$ cat src/rtl/serial_ineq_sequencer.sv
// rtl/serial_ineq_sequencer.sv - bit-serial inequality comparator with start/busy/done handshake
// Optional macro SERIAL_INEQ_EARLY_EXIT_EN: finish the scan on the first differing bit.
module serial_ineq_sequencer #(
  parameter int WIDTH = 5,
  localparam int IDXW = $clog2(WIDTH)
) (
  input  logic             clk,
  input  logic             rst_n,
  input  logic             start,
  input  logic [WIDTH-1:0] a,
  input  logic [WIDTH-1:0] b,
  output logic             busy,
  output logic             done,
  output logic             not_equal,
  output logic [IDXW-1:0]  diff_idx
);

  localparam logic [1:0] S_IDLE = 2'd0;
  localparam logic [1:0] S_SCAN = 2'd1;
  localparam logic [1:0] S_DONE = 2'd2;
  localparam logic [IDXW-1:0] LAST_IDX = IDXW'(WIDTH - 1);

  logic [1:0]       r_state;
  logic [WIDTH-1:0] r_op_a;
  logic [WIDTH-1:0] r_op_b;
  logic [IDXW-1:0]  r_idx;
  logic             r_busy;
  logic             r_done;
  logic             r_not_equal;
  logic [IDXW-1:0]  r_diff_idx;

  logic w_bit_diff;
  logic w_last;

  // The single shared comparator: one XOR on the currently selected bit pair.
  assign w_bit_diff = r_op_a[r_idx] ^ r_op_b[r_idx];

`ifdef SERIAL_INEQ_EARLY_EXIT_EN
  assign w_last = (r_idx == LAST_IDX) | (w_bit_diff & ~r_not_equal);
`else
  assign w_last = (r_idx == LAST_IDX);
`endif

  always_ff @(posedge clk) begin
    if (!rst_n) begin
      r_state     <= S_IDLE;
      r_op_a      <= '0;
      r_op_b      <= '0;
      r_idx       <= '0;
      r_busy      <= 1'b0;
      r_done      <= 1'b0;
      r_not_equal <= 1'b0;
      r_diff_idx  <= '0;
    end else begin
      case (r_state)
        S_IDLE: begin
          r_done <= 1'b0;
          if (start) begin
            r_op_a      <= a;
            r_op_b      <= b;
            r_idx       <= '0;
            r_not_equal <= 1'b0;
            r_diff_idx  <= '0;
            r_busy      <= 1'b1;
            r_state     <= S_SCAN;
          end
        end
        S_SCAN: begin
          // not_equal doubles as the mismatch flag, so only the lowest index sticks.
          if (w_bit_diff && !r_not_equal) begin
            r_not_equal <= 1'b1;
            r_diff_idx  <= r_idx;
          end
          if (w_last) begin
            r_busy  <= 1'b0;
            r_done  <= 1'b1;
            r_state <= S_DONE;
          end else begin
            r_idx <= r_idx + 1'b1;
          end
        end
        S_DONE: begin
          r_done  <= 1'b0;
          r_state <= S_IDLE;
        end
        default: begin
          r_busy  <= 1'b0;
          r_done  <= 1'b0;
          r_state <= S_IDLE;
        end
      endcase
    end
  end

  assign busy      = r_busy;
  assign done      = r_done;
  assign not_equal = r_not_equal;
  assign diff_idx  = r_diff_idx;

endmodule

$ cat config.mk
export PLATFORM = ihp-sg13g2
export DESIGN_NAME = serial_ineq_sequencer
export DESIGN_NICKNAME = d
export VERILOG_FILES = /design/src/rtl/serial_ineq_sequencer.sv
export SDC_FILE = /design/constraint.sdc
export NUM_CORES = 1
export LEC_CHECK = 0
export ABC_AREA = 1
export BUFFER_PORTS_ARGS = -buffer_cell sg13g2_buf_2
export CAP_MARGIN = 15
export CORE_MARGIN = 30
export CORE_UTILIZATION = 50
export CTS_CLUSTER_SIZE = 5
export DETAILED_ROUTE_END_ITERATION = 6
export PLACE_DENSITY = 0.83
export SLEW_MARGIN = 30
export SYNTH_ARGS = -nofsm -noshare
export SYNTH_HDL_FRONTEND = slang
export SYNTH_SLANG_ARGS = --single-unit
$ cat constraint.sdc
create_clock -name clk -period 1.2 [get_ports clk]
set_clock_uncertainty 0.1 [all_clocks]
set_input_delay 0.06 -clock clk [delete_from_list [all_inputs] [get_ports clk]]
set_output_delay 0.06 -clock clk [all_outputs]
set_load 0.02 [all_outputs]
==> run_results.csv, run 1 <==
group,metric,value,unit
clock_tree,clkTransAtPathRegs,60,ps
clock_tree,cts_tree,"built",
pwr,p_int,1.19,mW
critical_path,crit_path_cell_trace,"nor3_2, nand2_2, buf_1, nand2_2, nand2_2, nand3_1, buf_4, nand2_2, nand2_1, nor2b_2",
clock_tree,cts_made_buffers,5,
floorplanning,core-area,3740,um2
finish,fill_cells,189,
pwr,pwr-share-clk,16.1,%
sta,maxSlewHeadroom,93.3,%
sta,setup_viol,3,
critical_path,crit_type,"reg2reg",
pwr,vdd_drop_max,0.00368,V
sta,rsz0062_at_grt,"true",
worst_hold_path,hold_path_depth,4,
critical_path,slowest_stage,"dfrbpq_2",
floorplanning,die_y,122,um
clock_tree,clockRootBuffer,"buf_2",
sta,timing.hold.ws,126,ps
yosys,yosysWarnings,1,
sta,fin_setup_tns,-135,ps
finish,nets,224,
sta,setup_slack,-53.0,ps
critical_path,cp_max_fo,8,
yosys,synthTopCellsByArea,"dfrbpq_1 53%, nand2_1 10%, o21ai_1 7.4%",
yosys,syn-cell-area,1950,um2
sta,slew_viol_final,0,
detailed_routing,wirelength,4090,um
floorplanning,die_w,122,um
pwr,pwr-share-comb,14.7,%
detailed_routing,drt-wirelength-per-cell,19.3,um
finish,n_antenna_cell,0,
worst_hold_path,hold_class,"in2reg",
yosys,ys_seq_area_share,52.7,%
global_routing,antenna_found_initial,0,
placement,place.gp.congestion,0.491,
pwr,p_sw,0.289,mW
detailed_routing,dr.pass1.iters,4,
yosys,synth_top_area_share,52.7,%
pwr,netSwitchingFraction,19.5,%
flow_run,max-cap-violations,0,
floorplanning,start_util,52.1,%
critical_path,max_stage_delay,240,ps
clock_tree,h-tree-depth,2,
global_routing,grt_max_degree,9,
finish,drive_gt1_share,21.2,%
floorplanning,taps,0,
global_routing,grt_pass1_vias,1045,
sta,fin_crit,1250,ps
sta,tightest_slew,168,ps
outcome,status,"complete, but fails checks",
sta,fin_crit_sh,104,%
sta,fmax,798,MHz
pwr,pwr_density_cell,552,nW/um2
critical_path,required,1180,ps
clock_tree,clock_path_buffers,2,
pwr,total_power,1.48,mW
global_routing,grt_overflow_total,0,
detailed_routing,drtIter0Drc,66,
yosys,yosysTopAreaCell,"dfrbpq_1",
critical_path,end_kind,"flip-flop",
critical_path,cp.arrival,1230,ps
clock_tree,cts_sinks,21,
sta,hold_viol,0,
floorplanning,die_area,15000,um2
floorplanning,num_rows,16,
detailed_routing,vias_per_cell,4.93,
detailed_routing,vias,1046,
placement,io_buffers,18,
yosys,synth_seq_cells,21,
critical_path,r2r.worst_path.cells,10,
detailed_routing,ant_nets,0,
yosys,synth_cells,137,
global_routing,grtUsageTotal,3.79,%
outcome,failed_checks,"setup timing",
detailed_routing,route.detailed.drc,0,
yosys,synth.distinct_cells,17,
yosys,syn_area_per_cell,14.3,um2
pwr,power_leakage,80.3,nW
clock_tree,clock_latency,190,ps
global_routing,grt_pass1_wl,6340,um
pwr,seq_power_share,69.1,%
critical_path,crit_top_cell,"nand2_2",
floorplanning,ios,19,
critical_path,startpoint_type,"flip-flop",
placement,place_hpwl,2910,um
sta,fanout_violations,0,
finish,syn2layout_area_growth,37.7,%
## power groups by stage
stage | clock network, mW | registers [mW] | logic (mW)
detailed placement | 0 | 1.04 | 0.172
finish | 0.239 | 1.03 | 0.218
floorplan | 0 | 1.04 | 0.107
global placement | 0 | 1.04 | 0.166
CTS | 0.252 | 1.02 | 0.192
global route | 0.274 | 1.03 | 0.242
## metrics by stage
step                std cells  cell area [um2]  worst slack (ps)  utilization [%]
finish                    212             2690             -53.0             71.8
global route              212             2690              -130             71.8
CTS                       206             2590             -8.96             69.0
detailed placement        188             2360             -55.5             62.9
global placement          188             2360              24.0             62.9
floorplan                 157             2100              99.3                -
## synthesized netlist by cell type (all sizes together)
| cell type | number |
|---|---|
| nand2 | 28 |
| inv | 22 |
| dfrbpq | 21 |
| o21ai | 16 |
| a21oi | 13 |
| nand3 | 12 |
| nor2 | 9 |
| nor2b | 8 |
| buf | 5 |
| and2 | 1 |
| nor3 | 1 |
| tiehi | 1 |
## critical path: cells and delay by family (launching register included)
family        cells  cell delay, ps
buf+inv           2             190
simple gates      8             600
flops             1             240
## sequential cells by signal, indices dropped and copies added (netlist names)
name / flops
r_op_a: 5
r_op_b: 5
diff_idx: 3
r_idx: 3
r_state: 2
busy: 1
done: 1
not_equal: 1
## logic make-up after synthesis
logic type      Yosys count  share of synthesized area, %
simple gates             59                          24.7
compound gates           29                          13.5
buf+inv                  27                          8.74
flops                    21                          52.7
other cells               1                         0.372
## layout make-up
cell class / instances / area (um2) / share of cell area [%]
inverters: 22 / 136 / 5.06
clock buffers: 5 / 45.4 / 1.69
tie cells: 21 / 152 / 5.67
clock inverters: 3 / 16.3 / 0.607
multi-input cells: 88 / 786 / 29.2
repair buffers: 52 / 519 / 19.3
flip-flops and latches: 21 / 1030 / 38.5
## worst paths after layout
check / startpoint / endpoint / slack, ps
setup / recovery: r_idx[1]$_SDFFE_PN0P_ / diff_idx[2]$_SDFFE_PN0P_ / -50
hold / removal: start / r_state[0]$_SDFFE_PN0P_ / 130
setup reg to reg: r_idx[1]$_SDFFE_PN0P_ / diff_idx[2]$_SDFFE_PN0P_ / -50
hold reg to reg: done$_SDFFE_PN0P_ / done$_SDFFE_PN0P_ / 200
## layout by cell type, fill, tap and decap left out
| master | netlist | routed |
|---|---|---|
| buf_2 | 1 | 24 |
| inv_1 | 19 | 22 |
| tiehi | 1 | 21 |
| buf_1 | 4 | 21 |
| nand2_1 | 27 | 18 |
| dfrbpq_1 | 21 | 18 |
| o21ai_1 | 16 | 16 |
| a21oi_1 | 13 | 13 |
| nand3_1 | 12 | 12 |
| dlygate4sd3_1 | 0 | 11 |
| nand2_2 | 1 | 10 |
| nor2_1 | 9 | 9 |
| nor2b_1 | 7 | 5 |
| inv_4 | 2 | 3 |
| nor2b_2 | 1 | 3 |
| dfrbpq_2 | 0 | 3 |
| and2_1 | 1 | 1 |
| nor3_2 | 1 | 1 |
| buf_4 | 0 | 1 |
## metal layers
| metal | global-route usage, % | wire length [um] | share of wire [%] | up-vias |
|---|---|---|---|---|
| Metal1 | - | - | - | 576 |
| Metal2 | 9.94 | 2450 | 60 | 444 |
| Metal3 | 5.61 | 1530 | 37 | 26 |
| Metal4 | 0.150 | 116 | 2.8 | 0 |
| Metal5 | 0 | 0 | 0 | - |
## repair_timing
item,in CTS,in global routing
setup endpoints to repair,4,4
hold buffers,10,1
endpoints found under the hold margin,13,5
setup buffers,1,5
pin swaps,2,6
gates resized for setup,3,12
(Power assumes the default switching activity.)
==> run 2, diff against run 1 <==
CORE_AREA = 30 30 93 96   (was not set)
CORE_MARGIN = not set   (was 30)
CORE_UTILIZATION = not set   (was 50)
DIE_AREA = 0 0 123 126   (was not set)
PLACE_DENSITY = 0.8   (was 0.83)
SETUP_SLACK_MARGIN = 0.15   (was not set)
clock period = 1.5 ns   (was 1.2 ns; I/O delays follow)
==> run_results.csv, run 2 (synthesized netlist as in run 1, its figures left out) <==
group,metric,value,unit
outcome,status,"completed",
clock_tree,clkTransAtPathRegs,70,ps
worst_hold_path,hold_class,"in2reg",
global_routing,grt_max_degree,9,
detailed_routing,wirelength,3640,um
floorplanning,taps,0,
placement,place.gp.congestion,0.495,
pwr,power_leakage,101,nW
floorplanning,ios,19,
floorplanning,die_y,126,um
sta,fmax,793,MHz
clock_tree,cts_sinks,21,
pwr,vdd_drop_max,0.00500,V
detailed_routing,dr.pass1.iters,4,
sta,fin_crit_sh,84.1,%
critical_path,startpoint_type,"flip-flop",
worst_hold_path,hp-start,"start",
sta,fanout_violations,0,
critical_path,cp_max_fo,8,
detailed_routing,route.detailed.drc,0,
clock_tree,cts_tree,"built",
clock_tree,h-tree-depth,2,
finish,n_antenna_cell,0,
floorplanning,core-area,4010,um2
floorplanning,die_area,15500,um2
sta,hold_viol,0,
sta,maxSlewHeadroom,93.2,%
sta,setup_viol,0,
critical_path,regToRegStartpoint,"r_idx[0]$_SDFFE_PN0P_",
critical_path,r2r.worst_path.cells,12,
sta,tightest_slew,170,ps
placement,io_buffers,18,
global_routing,grt_pass1_wl,5670,um
finish,layout_common_cells,"27 x nand2_1, 23 x buf_2, 22 x inv_1",
placement,place_hpwl,2780,um
clock_tree,clockRootBuffer,"buf_2",
critical_path,critPathLaunch,"r_idx[0]$_SDFFE_PN0P_",
worst_hold_path,holdPathEnd,"r_op_b[0]$_SDFFE_PN0P_",
clock_tree,clock_path_buffers,2,
detailed_routing,ant_nets,0,
critical_path,required,1480,ps
finish,largestRegisters,"r_op_a x5, r_op_b x5",
finish,final_common_cell,"nand2_1",
floorplanning,num_rows,17,
critical_path,crit_type,"reg2reg",
sta,fin_crit,1260,ps
critical_path,reg2reg_slack,240,ps
detailed_routing,drt-wirelength-per-cell,18.2,um
global_routing,grtUsageTotal,3.29,%
global_routing,antenna_found_initial,0,
detailed_routing,drtIter0Drc,39,
detailed_routing,vias,973,
pwr,pwr_density_cell,460,nW/um2
floorplanning,die_w,123,um
finish,nets,212,
finish,drive_gt1_share,17.0,%
flow_run,max-cap-violations,0,
sta,timing.hold.ws,131,ps
finish,syn2layout_area_growth,31.1,%
clock_tree,cts_made_buffers,5,
sta,rsz0062_at_grt,"false",
critical_path,cp.arrival,1240,ps
worst_hold_path,hold_path_depth,3,
sta,slew_viol_final,0,
detailed_routing,vias_per_cell,4.87,
sta,fin_setup_tns,0,ps
global_routing,grt_pass1_vias,920,
critical_path,end_kind,"flip-flop",
global_routing,grt_overflow_total,0,
floorplanning,start_util,48.7,%
critical_path,reg2reg_to,"diff_idx[2]$_SDFFE_PN0P_",
clock_tree,clock_latency,200,ps
[run 2: critical path, stage by stage (launching register included)]
cell      delay, ps
dfrbpq_2        260
inv_4            50
nand2_1          40
nand3_1         100
nand2_1          70
nor2b_1          40
nor2b_1          60
nand2_1          60
nand3_1          80
buf_4           110
nand2_2          60
nand2_1          40
nor2b_1          90
[run 2: metal layers]
metal   global-route usage [%]  share of wire, %  wire length [um]  up-vias
Metal1                       -                 -                 -      553
Metal2                    8.66                59              2160      405
Metal3                    4.95                39              1430       15
Metal4                       0               1.3                49        0
Metal5                       0                 0                 0        -
[run 2: area by class of cell]
cell class / instances / area (um2)
tie: 21 / 152
clock inverter: 3 / 16.3
timing repair buffer: 40 / 430
multi-input combinational: 88 / 749
sequential: 21 / 1030
inverter: 22 / 132
clock buffer: 5 / 45.4
fill: 223 / 1450
[run 2: worst max path at each step]
stage                                to  slack (ps)
4_1_cts        diff_idx[1]$_SDFFE_PN0P_         180
3_5_place_dp   diff_idx[1]$_SDFFE_PN0P_         200
2_1_floorplan  diff_idx[0]$_SDFFE_PN0P_         400
3_3_place_gp   diff_idx[2]$_SDFFE_PN0P_         300
5_1_grt        diff_idx[2]$_SDFFE_PN0P_         140
6_report       diff_idx[2]$_SDFFE_PN0P_         240
[run 2: metrics by stage]
step / cells / cell area [um2] / total power, mW / setup WS, ps / utilization, %
after floorplan: 157 / 2100 / 0.920 / 399 / -
after global placement: 176 / 2270 / 0.959 / 295 / 56.5
after detailed placement: 176 / 2270 / 0.964 / 203 / 56.5
after CTS: 195 / 2510 / 1.17 / 181 / 62.5
after global routing: 200 / 2560 / 1.22 / 138 / 63.8
final: 200 / 2560 / 1.18 / 239 / 63.8
[run 2: power by group]
part / internal (mW) / switching, mW
Combinational: 0.0760 / 0.0856
Clock: 0.0726 / 0.124
Sequential: 0.801 / 0.0182
[run 2: timing repair]
action | 4_1_cts | 5_1_grt
endpoints found under the hold margin | 10 | 0
setup buffers | 0 | 5
hold buffers | 11 | 0
endpoints found under the setup margin | 0 | 3
resized for setup | 0 | 4
